===== src/rtl/instruction_fetch.sv =====
// Instruction-fetch stage: PC, latency-1 memory requests, small fetch buffer, valid/ready to decode.
// Optional HALT stop on opcode 4'hF when IF_HALT_DETECT_EN is defined.
module instruction_fetch #(
  parameter int              PC_W       = 8,
  parameter int              FIFO_DEPTH = 2,
  parameter logic [PC_W-1:0] RESET_PC   = '0
) (
  input  logic            IF_clock,
  input  logic            IF_reset_n,
  output logic            IF_mem_req,
  output logic [PC_W-1:0] IF_mem_addr,
  input  logic [15:0]     IF_mem_rdata,
  input  logic            IF_redirect,
  input  logic [PC_W-1:0] IF_redirect_pc,
  output logic            IF_valid,
  input  logic            IF_ready,
  output logic [15:0]     IF_instruction,
  output logic [PC_W-1:0] IF_pc,
  output logic            IF_halted
);

  localparam int PW = $clog2(FIFO_DEPTH);
  localparam int CW = PW + 1;

  logic [15:0]     buf_instr [FIFO_DEPTH];
  logic [PC_W-1:0] buf_pc    [FIFO_DEPTH];
  logic [PW-1:0]   wr_ptr, rd_ptr;
  logic [CW-1:0]   count;
  logic [CW:0]     occupancy;
  logic [PC_W-1:0] fetch_pc, inflight_pc;
  logic            inflight, halted;
  logic            empty, pop, push, halt_hit;

  assign empty = (count == '0);
  assign pop   = IF_valid && IF_ready && !IF_redirect;
  // inflight is cleared by a redirect edge, so a response overtaken by a redirect never lands
  assign push  = inflight && !IF_redirect;

`ifdef IF_HALT_DETECT_EN
  assign halt_hit = push && (IF_mem_rdata[15:12] == 4'hF);
`else
  assign halt_hit = 1'b0;
`endif

  assign occupancy = {1'b0, count} + (CW+1)'(inflight) - (CW+1)'(pop);

  assign IF_mem_req     = IF_reset_n && !IF_redirect && !halted &&
                          (occupancy < (CW+1)'(FIFO_DEPTH));
  assign IF_mem_addr    = IF_reset_n ? fetch_pc : '0;
  assign IF_valid       = !empty;
  assign IF_instruction = empty ? 16'h0 : buf_instr[rd_ptr];
  assign IF_pc          = empty ? '0 : buf_pc[rd_ptr];
  assign IF_halted      = halted;

  always_ff @(posedge IF_clock or negedge IF_reset_n) begin
    if (!IF_reset_n) begin
      fetch_pc    <= RESET_PC;
      inflight_pc <= '0;
      inflight    <= 1'b0;
      wr_ptr      <= '0;
      rd_ptr      <= '0;
      count       <= '0;
      halted      <= 1'b0;
    end else if (IF_redirect) begin
      fetch_pc <= IF_redirect_pc;
      inflight <= 1'b0;
      wr_ptr   <= '0;
      rd_ptr   <= '0;
      count    <= '0;
      halted   <= 1'b0;
    end else begin
      if (IF_mem_req) begin
        fetch_pc    <= fetch_pc + PC_W'(1);
        inflight_pc <= fetch_pc;
      end
      // a request issued alongside a HALT capture is dropped on return
      inflight <= IF_mem_req && !halt_hit;
      if (push) wr_ptr <= wr_ptr + PW'(1);
      if (pop)  rd_ptr <= rd_ptr + PW'(1);
      count <= count + CW'(push) - CW'(pop);
      if (halt_hit) halted <= 1'b1;
    end
  end

  always_ff @(posedge IF_clock) begin
    if (push) begin
      buf_instr[wr_ptr] <= IF_mem_rdata;
      buf_pc[wr_ptr]    <= inflight_pc;
    end
  end

endmodule

===== config.mk =====
export PLATFORM = ihp-sg13g2
export DESIGN_NAME = instruction_fetch
export DESIGN_NICKNAME = d
export VERILOG_FILES = /design/src/rtl/instruction_fetch.sv
export SDC_FILE = /design/constraint.sdc
export NUM_CORES = 1
export LEC_CHECK = 0
export ABC_AREA = 1
export BUFFER_PORTS_ARGS = -buffer_cell sg13g2_buf_2
export CORE_MARGIN = 20
export CORE_UTILIZATION = 40
export DETAILED_ROUTE_END_ITERATION = 8
export PLACE_DENSITY = 0.66
export SYNTH_ARGS = -nofsm -noshare
export SYNTH_HDL_FRONTEND = slang
export SYNTH_SLANG_ARGS = --single-unit

===== constraint.sdc =====
create_clock -name IF_clock -period 1.4 [get_ports IF_clock]
set_input_delay 0.07 -clock IF_clock [delete_from_list [all_inputs] [get_ports IF_clock]]
set_output_delay 0.07 -clock IF_clock [all_outputs]
set_load 0.01 [all_outputs]

===== ihp-sg13g2_excerpts/config.mk =====
# Excerpt of ihp-sg13g2/config.mk
# The design's config.mk overrides what is set with ?=.
export DONT_USE_CELLS += \
sg13g2_lgcp_1 \
sg13g2_sighold \
sg13g2_slgcp_1 \
sg13g2_dfrbp_2
export IO_PLACER_V ?= Metal2
export IO_PLACER_H ?= Metal3
export MIN_ROUTING_LAYER    ?= Metal2
export MAX_ROUTING_LAYER    ?= Metal5

===== ihp-sg13g2_excerpts/tech.lef =====
# Excerpt of ihp-sg13g2/lef/sg13g2_tech.lef
LAYER Metal1
  TYPE ROUTING ;
  DIRECTION HORIZONTAL ;
  PITCH 0.42 ;
  WIDTH 0.16 ;
END Metal1
LAYER Metal2
  TYPE ROUTING ;
  DIRECTION VERTICAL ;
  PITCH 0.48 ;
  WIDTH 0.20 ;
END Metal2
LAYER Metal3
  TYPE ROUTING ;
  DIRECTION HORIZONTAL ;
  PITCH 0.42 ;
  WIDTH 0.20 ;
END Metal3
LAYER Metal4
  TYPE ROUTING ;
  DIRECTION VERTICAL ;
  PITCH 0.48 ;
  WIDTH 0.20 ;
END Metal4
LAYER Metal5
  TYPE ROUTING ;
  DIRECTION HORIZONTAL ;
  PITCH 0.42 ;
  WIDTH 0.20 ;
END Metal5
# Excerpt of ihp-sg13g2/lef/sg13g2_stdcell.lef
SITE CoreSite
  CLASS CORE ;
  SIZE 0.48 BY 3.78 ;
END CoreSite

===== ihp-sg13g2_excerpts/setRC.tcl =====
# Excerpt of ihp-sg13g2/setRC.tcl
# kohm/um and pF/um, for estimates until the routed wires are extracted.
set_layer_rc -layer Metal2 -resistance 2.53519E-03 -capacitance 1.69121E-04
set_layer_rc -layer Metal3 -resistance 1.54329E-03 -capacitance 1.82832E-04
set_layer_rc -layer Metal4 -resistance 6.31424E-04 -capacitance 1.66454E-04
set_layer_rc -layer Metal5 -resistance 6.84051E-04 -capacitance 8.57431E-05
set_wire_rc -signal -resistance 2.07259E-03 -capacitance 1.73072E-04
set_wire_rc -clock -resistance 2.48603E-03 -capacitance 1.44812E-04

===== ihp-sg13g2_excerpts/cells.lib =====
/* Excerpt of the cell library that the flow read, with its values unchanged. Cells: for some kinds
   of gate, the type with the most total area after synthesis (run 1). It also covers part of the
   worst setup path after synthesis (run 1). Some of that path's arcs have their delay table, with
   only the index points near the path's slews and loads. Where several tables fit an arc's edges,
   the slowest sets its delay; tables that set no delay on this path are left out. Everything else
   is left out. */
/* ihp-sg13g2/lib/sg13g2_stdcell_typ_1p20V_25C.lib */
library (sg13g2_stdcell_typ_1p20V_25C) {
  delay_model : table_lookup;
  capacitive_load_unit (1,pf);
  leakage_power_unit : "1pW";
  time_unit : "1ns";
  voltage_unit : "1V";
  nom_temperature : 25;
  nom_voltage : 1.2;
  operating_conditions (sg13g2_stdcell_typ_1p20V_25C) {
    process : 1;
    temperature : 25;
    voltage : 1.2;
  }
  lu_table_template (TIMING_DELAY_7x7ds1) {
    variable_1 : input_net_transition;
    variable_2 : total_output_net_capacitance;
  }
  cell (sg13g2_dfrbpq_1) {
    area : 48.9888;
    cell_leakage_power : 510.516;
    pin (Q) {
      direction : "output";
      function : "IQ";
      max_capacitance : 0.3;
      timing () {
        related_pin : "CLK";
        timing_sense : non_unate;
        timing_type : rising_edge;
        cell_rise (TIMING_DELAY_7x7ds1) {
          index_1 ("0.0186, 0.0966");
          index_2 ("0.001, 0.0234, 0.039");
          values ( \
            "0.156312, 0.221556, 0.264872", \
            "0.193883, 0.259702, 0.303134" \
          );
        }
      }
    }
    pin (CLK) {
      direction : "input";
      capacitance : 0.00276968;
      rise_capacitance : 0.00296935;
      fall_capacitance : 0.00253673;
    }
    pin (D) {
      direction : "input";
      capacitance : 0.00141962;
      rise_capacitance : 0.00140953;
      fall_capacitance : 0.00142972;
    }
    pin (RESET_B) {
      direction : "input";
      capacitance : 0.00508666;
      rise_capacitance : 0.00509659;
      fall_capacitance : 0.00507838;
    }
    ff (IQ,IQN) {
      clear : "RESET_B'";
      clocked_on : "CLK";
      next_state : "D";
    }
  }
  cell (sg13g2_nand2_1) {
    area : 7.2576;
    cell_leakage_power : 81.2456;
    pin (Y) {
      direction : "output";
      function : "!(A*B)";
      max_capacitance : 0.3;
    }
    pin (A) {
      direction : "input";
      capacitance : 0.00288593;
      rise_capacitance : 0.00292764;
      fall_capacitance : 0.00284422;
    }
    pin (B) {
      direction : "input";
      capacitance : 0.00297812;
      rise_capacitance : 0.00309603;
      fall_capacitance : 0.0028602;
    }
  }
  cell (sg13g2_nand2_2) {
    area : 10.8864;
    pin (Y) {
      direction : "output";
      function : "!(A*B)";
      max_capacitance : 0.6;
      timing () {
        related_pin : "A";
        timing_sense : negative_unate;
        timing_type : combinational;
        cell_rise (TIMING_DELAY_7x7ds1) {
          index_1 ("0.0186, 0.0966");
          index_2 ("0.001, 0.0468");
          values ( \
            "0.0204448, 0.0866931", \
            "0.0389719, 0.129352" \
          );
        }
      }
    }
    pin (A) {
      direction : "input";
      capacitance : 0.00559162;
      rise_capacitance : 0.00568422;
      fall_capacitance : 0.00549903;
    }
    pin (B) {
      direction : "input";
      capacitance : 0.00571313;
      rise_capacitance : 0.00595231;
      fall_capacitance : 0.00547395;
    }
  }
  cell (sg13g2_nor2b_1) {
    area : 9.072;
    pin (Y) {
      direction : "output";
      function : "!(A+!B_N)";
      max_capacitance : 0.3;
      timing () {
        related_pin : "A";
        timing_sense : negative_unate;
        timing_type : combinational;
        cell_rise (TIMING_DELAY_7x7ds1) {
          index_1 ("0.0186, 0.0966, 0.174");
          index_2 ("0.001, 0.0234");
          values ( \
            "0.035322, 0.168088", \
            "0.0582541, 0.20336", \
            "0.0706163, 0.236802" \
          );
        }
      }
    }
    pin (A) {
      direction : "input";
      capacitance : 0.00292348;
      rise_capacitance : 0.00299738;
      fall_capacitance : 0.00284958;
    }
    pin (B_N) {
      direction : "input";
      capacitance : 0.00226593;
      rise_capacitance : 0.00229613;
      fall_capacitance : 0.00223574;
    }
  }
  cell (sg13g2_o21ai_1) {
    area : 9.072;
    cell_leakage_power : 126.64;
    pin (Y) {
      direction : "output";
      function : "!((A1+A2)*B1)";
      max_capacitance : 0.3;
      timing () {
        related_pin : "B1";
        timing_sense : negative_unate;
        timing_type : combinational;
        when : "(!A1 * A2)";
        cell_rise (TIMING_DELAY_7x7ds1) {
          index_1 ("0.0186, 0.0966, 0.174");
          index_2 ("0.001, 0.0234");
          values ( \
            "0.0262113, 0.103863", \
            "0.049992, 0.147256", \
            "0.0625123, 0.18345" \
          );
        }
      }
    }
    pin (A1) {
      direction : "input";
      capacitance : 0.00337155;
      rise_capacitance : 0.00346418;
      fall_capacitance : 0.00327892;
    }
    pin (A2) {
      direction : "input";
      capacitance : 0.0033406;
      rise_capacitance : 0.00352754;
      fall_capacitance : 0.00315366;
    }
    pin (B1) {
      direction : "input";
      capacitance : 0.00320963;
      rise_capacitance : 0.00329962;
      fall_capacitance : 0.00311964;
    }
  }
}

# == Cells and area after synthesis (run 1), for the excerpt's cell types ==
# synth_cell_usage
cell,count,total_area_um2
dfrbpq_1,69,3380.2
o21ai_1,83,753.0
nand2_1,89,645.9
nand2_2,8,87.1
nor2b_1,4,36.3
other types (17),162,1215.6
all cells,415,6118.2

# == Worst setup path after synthesis (run 1), arc by arc ==
# No wires, ideal clock.
# synth_path_start
path_type,reg2reg
launch_clock_arrival_ns,0.0000
# synth_path_arcs
cell,pins,edges,in_slew_ns,output_load_pF,arc_delay_ns
dfrbpq_1,CLK -> Q,rise -> rise,0.0000,0.0147,0.1873
nor2_1,A -> Y,rise -> fall,0.0699,0.0028,0.0478
nor2b_1,A -> Y,fall -> rise,0.0300,0.0086,0.0843
nand2_2,A -> Y,rise -> fall,0.0904,0.0085,0.0666
nand2_1,A -> Y,fall -> rise,0.0500,0.0029,0.0374
nand2_1,A -> Y,rise -> fall,0.0287,0.0083,0.0645
nand2_2,B -> Y,fall -> rise,0.0600,0.0086,0.0500
nand2_2,A -> Y,rise -> fall,0.0385,0.0055,0.0435
nand2_2,A -> Y,fall -> rise,0.0327,0.0359,0.0776
buf_4,A -> X,rise -> rise,0.0871,0.0323,0.1334
nand2_1,A -> Y,rise -> fall,0.0511,0.0031,0.0493
o21ai_1,B1 -> Y,fall -> rise,0.0365,0.0014,0.0332
# synth_capture
t_arrival_ns,0.8750
required_time_ns,1.2731
setup_slack_ns,0.3981

==> results of run 1 <==
## final timing paths
path,cells after the start,endpoint
setup / recovery,11,IF_mem_req
hold / removal,4,fetch_pc[0]
setup reg to reg,12,inflight_pc[7]
hold reg to reg,2,buf_pc[0][1]
max in group asynchronous,4,inflight_pc[6]
min in group asynchronous,2,fetch_pc[5]
## state kept, by name, summed over array words and instances (netlist names)
register,cells
buf_instr,32
wr_ptr,1
rd_ptr,1
count,2
buf_pc,16
inflight,1
fetch_pc,8
inflight_pc,8
## layout make-up
type | count | share of cell area
clock buffer | 17 | 0.0485
clock inverter | 11 | 0.00741
tie | 49 | 0.0440
multi-input combinational | 249 | 0.264
timing repair buffer | 133 | 0.169
inverter | 72 | 0.0489
sequential | 69 | 0.419
## critical path: stages, from the launching register on
cell and delay [ps]:
dfrbpq_2 200, nor2_1 80, nor2b_2 50, nand2_2 40
nand2_1 50, nand2_1 70, nand2_2 70, nand2_2 40
nand2_2 60, buf_8 90, inv_1 40, buf_2 90
## through the flow
stage	hold WS [ps]	cells	utilization	area (um^2)
final	2.74	600	0.542	8080
after global routing	14.5	600	0.542	8080
after CTS	1.77	598	0.539	8040
after detailed placement	254	543	0.478	7140
after global placement	250	543	0.478	7140
after floorplan	167	462	-	6460
## cell families (layout without fill, tap and decap cells)
kind of cell	after synthesis	after routing	share of synthesized area
AO/OA/AOI/OAI	116	116	0.172
AND/OR/NAND/NOR	129	129	0.166
XOR/XNOR	4	4	0.00949
flip-flops	69	69	0.552
buffers and inverters	95	233	0.0973
other	2	49	0.00237
## what timing repair did
item	CTS	global route
gates resized for setup	2	11
pin swaps	0	1
setup endpoints to repair	7	27
setup buffers	1	2
hold endpoints to repair	43	0
hold buffers	26	0
## where the power goes
part / total (W) / switching [W] / internal [W]
combinational: 0.000807 / 0.000448 / 0.000359
sequential: 0.00355 / 0.000183 / 0.00337
clock: 0.00144 / 0.000558 / 0.000884
total: 0.00580 / 0.00119 / 0.00461
## metal layers
| layer | wire length [um] | share of wire | up-vias |
|---|---|---|---|
| Metal1 | - | - | 1676 |
| Metal2 | 6260 | 0.55 | 1273 |
| Metal3 | 5020 | 0.44 | 24 |
| Metal4 | 102 | 0.0090 | 3 |
| Metal5 | 9 | 0.00079 | - |
## cells in the final DEF (no fill, tap or decap), drive strengths merged
master,n
nor2b,4
nand3b,1
buf,124
xnor2,4
tielo,1
nand2,97
inv,83
nand3,12
tiehi,48
nand2b,1
dfrbpq,69
a21oi,33
and2,2
nor2,9
o21ai,83
nor3,3
dlygate4sd3,26
==> impl_results.md, run 1 <==
* Total wire length at about 11000 um
* Fin Setup TNS at 0 ps
* All-Layer GR Usage at 0.0599
* Mapped Avg Cell Area at roughly 15 um^2
* # rows at 32
* Multi-input logic area at 2140 um^2
* Post-Synthesis Cells at 415
* Failing checks: max-fanout violations
* Antenna Cells at 0
* Max Cap Viol at 0
* Metal3 Resource Use GR at 0.0935
* Sink Count at 69
* Initial antenna violation count at 0
* Die area at 26800 um^2
* Remaining DRCs at 0
* CP endpoint kind: primary output
* Peak supply drop at a little under 7 mV
* Grt peak-use layer: Metal2
* Final Hold Viols at 0
* Synth Warn # at 1
* N_taps at 0
* Status: complete, but fails checks
* Clock-pin slew on the worst setup and hold paths at roughly 30 ps
* WS Path Type: flip-flop to primary output
* Max Slew Vio Count at 0
* Worst hold path type: primary input to flip-flop
* Reg-to-Reg Start: count[0]
* Unrepaired setup endpoints after global routing: false
* Register area at around 3400 um^2
* Chip Width at 164 um
* Cell leakage power at 473 nW
* Cell taking the most area after synthesis: dfrbpq_1
* Main area contributors after synthesis: dfrbpq_1 55%, o21ai_1 12%, nand2_1 11%
* TritonRoute pass-1 iters at 4
* R2r setup slk at around 160 ps
* IO Count at 63
* Initial core utilization at 0.410
* Min-delay src: IF_redirect_pc[0]
* WL/cell at around 19 um
* Mapped cell area at 6120 um^2
* Post-synthesis to final-layout area growth at 32.1%
* Num CTS Buffers at 17
* Worst slew margin at 0.911
* Metal4 usage in global routing at 0
* Pre-CTS WS at between 200 and 250 ps
* Chip Height at 164 um
* Hpwl dp at 8620 um
* Final worst setup slack at between 100 and 150 ps
* Port bufs at 61
* Fraction of layout instances using a drive strength above 1 at 0.170
* Pwr dens at 717 nW/um^2
* Period Utilization, post-route at 0.916
* CTS H-tree lvls at 4
* Crit path from: count[0]
* Metal2 GRT Util at 0.153
* Worst Setup Start Kind: flip-flop
* Post-synthesis sequential area ratio at 0.552
* Gpl congestion at between 0.5 and 0.6
* Total core area at around 15000 um^2
* Via Count at ~3000
* Filler cells at between 800 and 900
* Top cells by count, synth: 89 x nand2_1, 83 x o21ai_1, 70 x inv_1, 69 x dfrbpq_1, 33 x a21oi_1
* Synth top area share at 0.552
* FF+latch count, synth at 69
* Tot Pwr at 0.00580 W
* Critical path fanouts, max at 7
* Worst Path Arrival at between 1000 and 1500 ps
* Worst-Margin Slew at 223 ps
* Final Setup Violations at 0
* Initial DRC Count at approximately 170
* Largest net degree at the start of global routing at 17
* Antenna viol nets, final at 0
* Vias in the first global route at just over 3000
* Synth cell types at 22
* First-pass GRT wire length at roughly 18000 um
* Worst Path Required at approximately 1300 ps
* Final setup skew at around 3.7 ps
* Grt total ovfl at 0
* CTS Buffer Depth at 2
* Top FF cell, synth: dfrbpq_1
* Most frequent cell after synthesis: nand2_1
* Worst-Skew Late Latency at ~330 ps
* CTS root buffer: buf_4
* Max-fanout violation count at 1
* Vias/cell at ~5.0
* Net total in the final layout at around 620
* F_max at 780 MHz
* Min cycle time layout at approximately 1300 ps
* CTS tree: done
Power figures use the tool's default switching activity.
==> run 2, diff against run 1 <==
--- a/config.mk
+++ b/config.mk
@@ -10,7 +10,7 @@
 export CORE_MARGIN = 20
 export CORE_UTILIZATION = 40
 export DETAILED_ROUTE_END_ITERATION = 8
-export PLACE_DENSITY = 0.66
+export PLACE_DENSITY = 0.69
 export SYNTH_ARGS = -nofsm -noshare
 export SYNTH_HDL_FRONTEND = slang
 export SYNTH_SLANG_ARGS = --single-unit
==> constraint.sdc (replaced) <==
create_clock -name IF_clock -period 1.1 [get_ports IF_clock]
set_input_delay 0.055 -clock IF_clock [delete_from_list [all_inputs] [get_ports IF_clock]]
set_output_delay 0.055 -clock IF_clock [all_outputs]
set_load 0.01 [all_outputs]
==> run 2 against run 1 <==
The run ends with max-fanout violations, negative setup slack unresolved. Clock-buffer cell count did not move. First-iteration DRC count down 25%. Clock skew decreased by 0.99 ps. Register-to-register slack worse by 300 ps. Worst setup slack got worse by 260 ps. Hold slack better by 16 ps. Critical path depth unchanged. Final cell count is 5.0% higher. Clock power increased by 26%. Non-clock buffer count increased by 30.
==> impl_results.md, run 2 (synthesis gave the netlist of run 1 again) <==
* Commonest non-fill, non-tap cells in the layout: 83 x o21ai_1, 77 x nand2_1, 76 x inv_1
* CTS root buffer: buf_4
* Initial core utilization at 0.410
* Worst-Skew Late Latency at roughly 330 ps
* Max Cap Viol at 0
* Unrepaired setup endpoints after global routing: true
* Chip Width at ~160 um
* Max layer used: Metal4
* Tot Pwr at approximately 0.0076 W
* Max-fanout violation count at 1
* Period Utilization, post-route at 1.13
* Initial antenna violation count at 0
* Remaining DRCs at 0
* Chip Height at around 160 um
* Register area at between 3000 and 4000 um^2
* Grt total ovfl at 0
* Sink Count at slightly below 70
* IO Count at 63
* Final std cells w/o fill at 630
* Die area at ~27000 um^2
* Antenna viol nets, final at 0
* N_taps at 0
* Vias/cell at 4.97
* Worst Path Arrival at approximately 1200 ps
* Final setup skew at about 2.8 ps
* Most common cell after layout, fill and taps aside: o21ai_1
* Failing checks: max-fanout violations, negative setup slack
* Pwr dens at between 800 and 900 nW/um^2
* Metal2 wire length at 6540 um
* Metal3 routed WL at around 5100 um
* CP endpoint kind: primary output
* Number of flip-flops in the largest register at 32
* Worst-Margin Slew at 187 ps
* Final Setup Violations at 27
* # rows at 32
* Post-synthesis to final-layout area growth at 41.5%
* Finished layout cell area at slightly below 9000 um^2
* Via Count at roughly 3100
* Min cycle time layout at ~1200 ps
* CTS tree: done
* Biggest register: buf_instr
* Final Hold Viols at 0
* Worst slew margin at 0.926
* Worst Path Required at 1040 ps
* Multi-input logic area at between 2000 and 2500 um^2
* Cell leakage power at between 400 and 500 nW
* Critical path fanouts, max at 3
* Fraction of layout instances using a drive strength above 1 at 0.237
* CTS Buffer Depth at 2
* Antenna Cells at 0
* Total core area at about 15000 um^2
* Net total in the final layout at ~650
* Port bufs at 61
* TritonRoute pass-1 iters at 4
* F_max at 804 MHz
* Filler cells at ~810
* Final worst setup slack at -143 ps
* WL/cell at roughly 19 um
* Status: complete, but fails checks
* Largest net degree at the start of global routing at 17
* Total wire length at about 12000 um
* Initial DRC Count at about 120
* Worst Setup Start Kind: flip-flop
* Vias in the first global route at between 3000 and 4000
* CTS H-tree lvls at 4
* Max Slew Vio Count at 0
* Clock-pin slew on the worst setup and hold paths at approximately 30 ps
* Area after DPL at a little over 7000 um^2
* All-Layer GR Usage at 0.0619
* Gpl congestion at 0.516
* Biggest regs: buf_instr: 32 flops, buf_pc: 16 flops
* WS Path Type: flip-flop to primary output
* Metal4 Wirelength at about 240 um
* First-pass GRT wire length at between 15000 and 20000 um
* Dpl cells at 549
* Num CTS Buffers at 17
* Hpwl dp at about 8400 um
* Worst hold path type: primary input to flip-flop
* Peak supply drop at between 20 and 25 mV
run 2: cell types whose count changed in the layout (fill, tap and decap cells not counted), moves of 3 or more:
cell / delta
buf_1: +12
nand2_1: -12
nand2_2: +12
buf_2: +8
a21oi_1: -7
a21oi_2: +7
buf_8: +6
inv_1: -5
buf_16: +3
buf_4: +3
inv_4: +3
run 2: stage by stage:
| stage | setup TNS (ps) | utilization | hold slack [ps] | setup WS [ps] |
|---|---|---|---|---|
| 2_1_floorplan | 0 | - | 152 | 98.1 |
| 3_3_place_gp | 0 | 0.484 | 248 | 16.7 |
| 3_5_place_dp | -132 | 0.484 | 251 | -27.0 |
| 4_1_cts | -907 | 0.572 | 13.0 | -98.7 |
| 5_1_grt | -4970 | 0.580 | 22.6 | -254 |
| 6_report | -1720 | 0.580 | 18.7 | -143 |
run 2: repair_timing:
item	4_1_cts	5_1_grt
setup endpoints to repair	38	59
hold endpoints to repair	40	0
hold buffers	24	0
resized for setup	43	30
setup buffers	31	7
pin swaps	5	3
run 2: worst paths after layout:
path / from / cells after the start / slack (ps) / to
max: count[0] / 11 / -140 / IF_mem_req
min: IF_redirect / 3 / 20 / count[0]
max reg2reg: count[0] / 14 / -140 / count[1]
min reg2reg: buf_pc[0][7] / 2 / 290 / buf_pc[0][7]
max in group asynchronous: IF_reset_n / 3 / 710 / wr_ptr
min in group asynchronous: IF_reset_n / 2 / 70 / fetch_pc[2]
run 2: final cells by class:
| cell class | count | area share |
|---|---|---|
| multi-input combinational | 249 | 0.257 |
| sequential | 69 | 0.391 |
| inverter | 72 | 0.0493 |
| tie | 49 | 0.0411 |
| clock buffer | 17 | 0.0453 |
| clock inverter | 11 | 0.00692 |
| timing repair buffer | 163 | 0.209 |
run 2: worst max-delay path, cell delays in order (launching register included):
cell      delay [ps]
dfrbpq_2         210
nor2_2            50
nor2b_2           70
nand2_2          100
nand2_2           50
nand2_2           50
nand2_2           50
nand2_2           50
nand2_2           50
buf_8             80
inv_8             20
buf_8             70
run 2: power breakdown:
part | switching [W] | internal (W)
combinational | 0.000655 | 0.000599
sequential | 0.000217 | 0.00429
clock | 0.000691 | 0.00112
total | 0.00156 | 0.00601
run 2: routing by layer:
metal,up-vias,track usage
Metal5,-,0
Metal4,0,0.00189
Metal3,41,0.0937
Metal2,1354,0.160
Metal1,1738,-
==> run 3, diff against run 2 <==
--- a/config.mk
+++ b/config.mk
@@ -5,12 +5,12 @@
 export SDC_FILE = /design/constraint.sdc
 export NUM_CORES = 1
 export LEC_CHECK = 0
-export ABC_AREA = 1
+export ABC_AREA = 0
 export BUFFER_PORTS_ARGS = -buffer_cell sg13g2_buf_2
 export CORE_MARGIN = 20
-export CORE_UTILIZATION = 40
+export CORE_UTILIZATION = 48
 export DETAILED_ROUTE_END_ITERATION = 8
-export PLACE_DENSITY = 0.69
+export PLACE_DENSITY = 0.76
 export SYNTH_ARGS = -nofsm -noshare
 export SYNTH_HDL_FRONTEND = slang
 export SYNTH_SLANG_ARGS = --single-unit
==> constraint.sdc (replaced) <==
create_clock -name IF_clock -period 1.55 [get_ports IF_clock]
set_input_delay 0.0775 -clock IF_clock [delete_from_list [all_inputs] [get_ports IF_clock]]
set_output_delay 0.0775 -clock IF_clock [all_outputs]
set_load 0.01 [all_outputs]
==> run 3 against run 2 <==
The flow finishes with violations (max-fanout violations). Die area fell by 13%. Critical endpoint is now IF_mem_addr[1]. Combinational power down 42%. Clock skew grew 2.4 ps. Register-to-register slack better by 470 ps.
==> impl_results.md, run 3 <==
* Synth Warn # at 1
* Final Setup Violations at 0
* Cell taking the most area after synthesis: dfrbpq_1
* Initial core utilization at 0.497
* Pwr dens at between 600 and 700 nW/um^2
* Worst slew margin at 0.897
* R2r setup slk at ~330 ps
* First-pass GRT wire length at around 17000 um
* Filler cells at about 600
* FF-to-FF path depth at 5
* FF+latch count, synth at around 70
* Post-CTS Setup Bufs at 0
* Most common cell after layout, fill and taps aside: dfrbpq_1
* Worst hold endpoint: buf_pc[0][6]
* Metal2 wire length at ~6000 um
* Worst Path Arrival at 1320 ps
* Die area at between 20000 and 25000 um^2
* Final Hold Viols at 0
* Top cells by count, synth: 69 x dfrbpq_1, 57 x mux2_1, 33 x nand2_1, 26 x a21oi_1, 25 x nand2b_1
* CTS H-tree lvls at 4
* Initial antenna violation count at 0
* IO Count at 63
* CTS Buffer Depth at 2
* Fraction of layout instances using a drive strength above 1 at 0.176
* Worst Path Buf+Inv at 6
* Final setup skew at 5.18 ps
* Port bufs at just over 60
* Period Utilization, post-route at 0.901
* Main area contributors after synthesis: dfrbpq_1 55%, mux2_1 17%, nand2_1 3.9%
* CP Cell Sequence: dlygate4sd3_1, buf_2, buf_1, buf_1, buf_1, and2_1, buf_2
* Final std cells w/o fill at approximately 470
* Post-synthesis sequential area ratio at 0.552
* Status: complete, but fails checks
* Min cycle time layout at ~1400 ps
* Min-delay src: IF_redirect
* Biggest regs: buf_instr: 32 flops, buf_pc: 16 flops
* Antenna viol nets, final at 0
* Post-Synthesis Cells at approximately 300
* Critical path's slowest cell: dlygate4sd3_1
* Slowest Stage Delay on Critical Path at approximately 340 ps
* Register area at approximately 3400 um^2
* Worst Setup Start Kind: primary input
* Antenna Cells at 0
* WL/cell at around 22 um
* Reg-to-Reg End: fetch_pc[0]
* Failing checks: max-fanout violations
* Biggest register: buf_instr
* Unrepaired setup endpoints after global routing: false
* Hpwl dp at about 7900 um
* Worst-Margin Slew at ~260 ps
* Chip Width at approximately 150 um
* Worst Path Required at around 1500 ps
* Max-fanout violation count at 1
* Mapped cell area at roughly 6100 um^2
* Dpl cells at roughly 420
* Vias/cell at 5.21
* TritonRoute pass-1 iters at 4
* CTS root buffer: buf_4
* Total wire length at about 11000 um
* CTS tree: done
* Chip Height at between 150 and 200 um
* Reg-to-Reg Start: inflight
* Post-synthesis to final-layout area growth at 27.7%
* Grt total ovfl at 0
* Vias in the first global route at ~2600
* Synth cell types at 33
* Fin Setup TNS at 0 ps
* All-Layer GR Usage at 0.0632
* Number of flip-flops in the largest register at 32
* Worst-Skew Late Latency at about 330 ps
* Critical path fanouts, max at 8
* Multi-input logic area at 2420 um^2
* N_taps at 0
* Max Slew Vio Count at 0
* Peak supply drop at 9.02 mV
* Via Count at 2459
* Top FF cell, synth: dfrbpq_1
* Remaining DRCs at 0
* Gpl congestion at around 0.5
* F_max at just over 700 MHz
* Metal3 routed WL at ~4400 um
* Num CTS Buffers at 17
* Commonest non-fill, non-tap cells in the layout: 69 x dfrbpq_1, 62 x buf_2, 57 x mux2_1
* WS Path Type: primary input to primary output
* Most frequent cell after synthesis: dfrbpq_1
* Initial DRC Count at 67
* Hold-critical path depth at 3
* Critical path's most frequent cell: buf_1
* Kind of cell adding the most delay to the critical path: buffers and inverters
* Synth top area share at 0.552
* Max Cap Viol at 0
* Metal4 Wirelength at 149 um
* Total core area at about 12000 um^2
* Net total in the final layout at about 490
* Clock-pin slew on the worst setup and hold paths at ~30 ps
* Sink Count at roughly 70
* Cell leakage power at roughly 340 nW
* CP endpoint kind: primary output
* Largest net degree at the start of global routing at 17
* # rows at 29
* Worst hold path type: primary input to flip-flop
* Mapped Avg Cell Area at approximately 20 um^2
run 3: cell count changes in the layout (fill, tap and decap cells not counted), sizes merged, moves of 9 or more:
cell,change
and2,+9
nand2,-64
mux2,+57
inv,-67
buf,-51
nand2b,+24
o21ai,-80
run 3: per-layer routing:
metal | global-route usage | share of wire
Metal2 | 0.167 | 0.57
Metal3 | 0.0944 | 0.42
Metal4 | 0 | 0.014
Metal5 | 0 | 0
run 3: what timing repair did:
item	in CTS	in global routing
setup endpoints to repair	0	1
resized for setup	0	1
endpoints found under the hold margin	43	0
hold buffers	26	0
run 3: worst min-delay path, stage by stage:
cell	delay [ps]
buf_2	80
nor3_2	70
mux2_1	100
run 3: layout make-up:
type	count	area share
Sequential cell	69	0.433
Multi-Input combinational cell	207	0.310
Timing Repair Buffer	114	0.150
Clock buffer	17	0.0502
Tie cell	49	0.0455
Clock inverter	11	0.00766
Inverter	5	0.00372
run 3: kinds of logic (layout without fill, tap and decap cells):
logic type,after synthesis,in the layout,synth area share
DFF,69,69,0.552
xor gates and xnor gates,3,3,0.00712
other,2,49,0.00237
muxes,57,57,0.169
and+or+nand+nor,109,109,0.160
AOI/OAI and AO/OA,38,38,0.0598
buffers and inverters,26,147,0.0498
run 3: worst max path at each step:
stage               start             end  slack [ps]  cells past startpoint
4_1_cts          inflight      IF_mem_req          80                      5
5_1_grt          inflight      IF_mem_req          40                      5
3_5_place_dp     inflight  inflight_pc[5]         340                      5
2_1_floorplan    inflight    buf_pc[0][0]         610                      4
3_3_place_gp     inflight  inflight_pc[2]         410                      5
6_report       IF_reset_n  IF_mem_addr[1]         150                      7
run 3: metrics by stage:
stage / hold slack (ps) / cell area [um^2] / power [W] / setup slack, ps / utilization
after floorplan: 175 / 6460 / 0.00382 / 610 / -
after global placement: 276 / 6930 / 0.00401 / 411 / 0.563
after detailed placement: 278 / 6930 / 0.00405 / 342 / 0.563
after CTS: 48.0 / 7810 / 0.00540 / 77.6 / 0.634
after global routing: 58.6 / 7810 / 0.00558 / 40.3 / 0.635
final: 60.0 / 7810 / 0.00535 / 153 / 0.635
run 3: report_power, final:
part	total (W)	internal, W	switching [W]
logic	0.000726	0.000453	0.000273
clock network	0.00129	0.000798	0.000488
registers	0.00334	0.00313	0.000212
total	0.00535	0.00438	0.000974
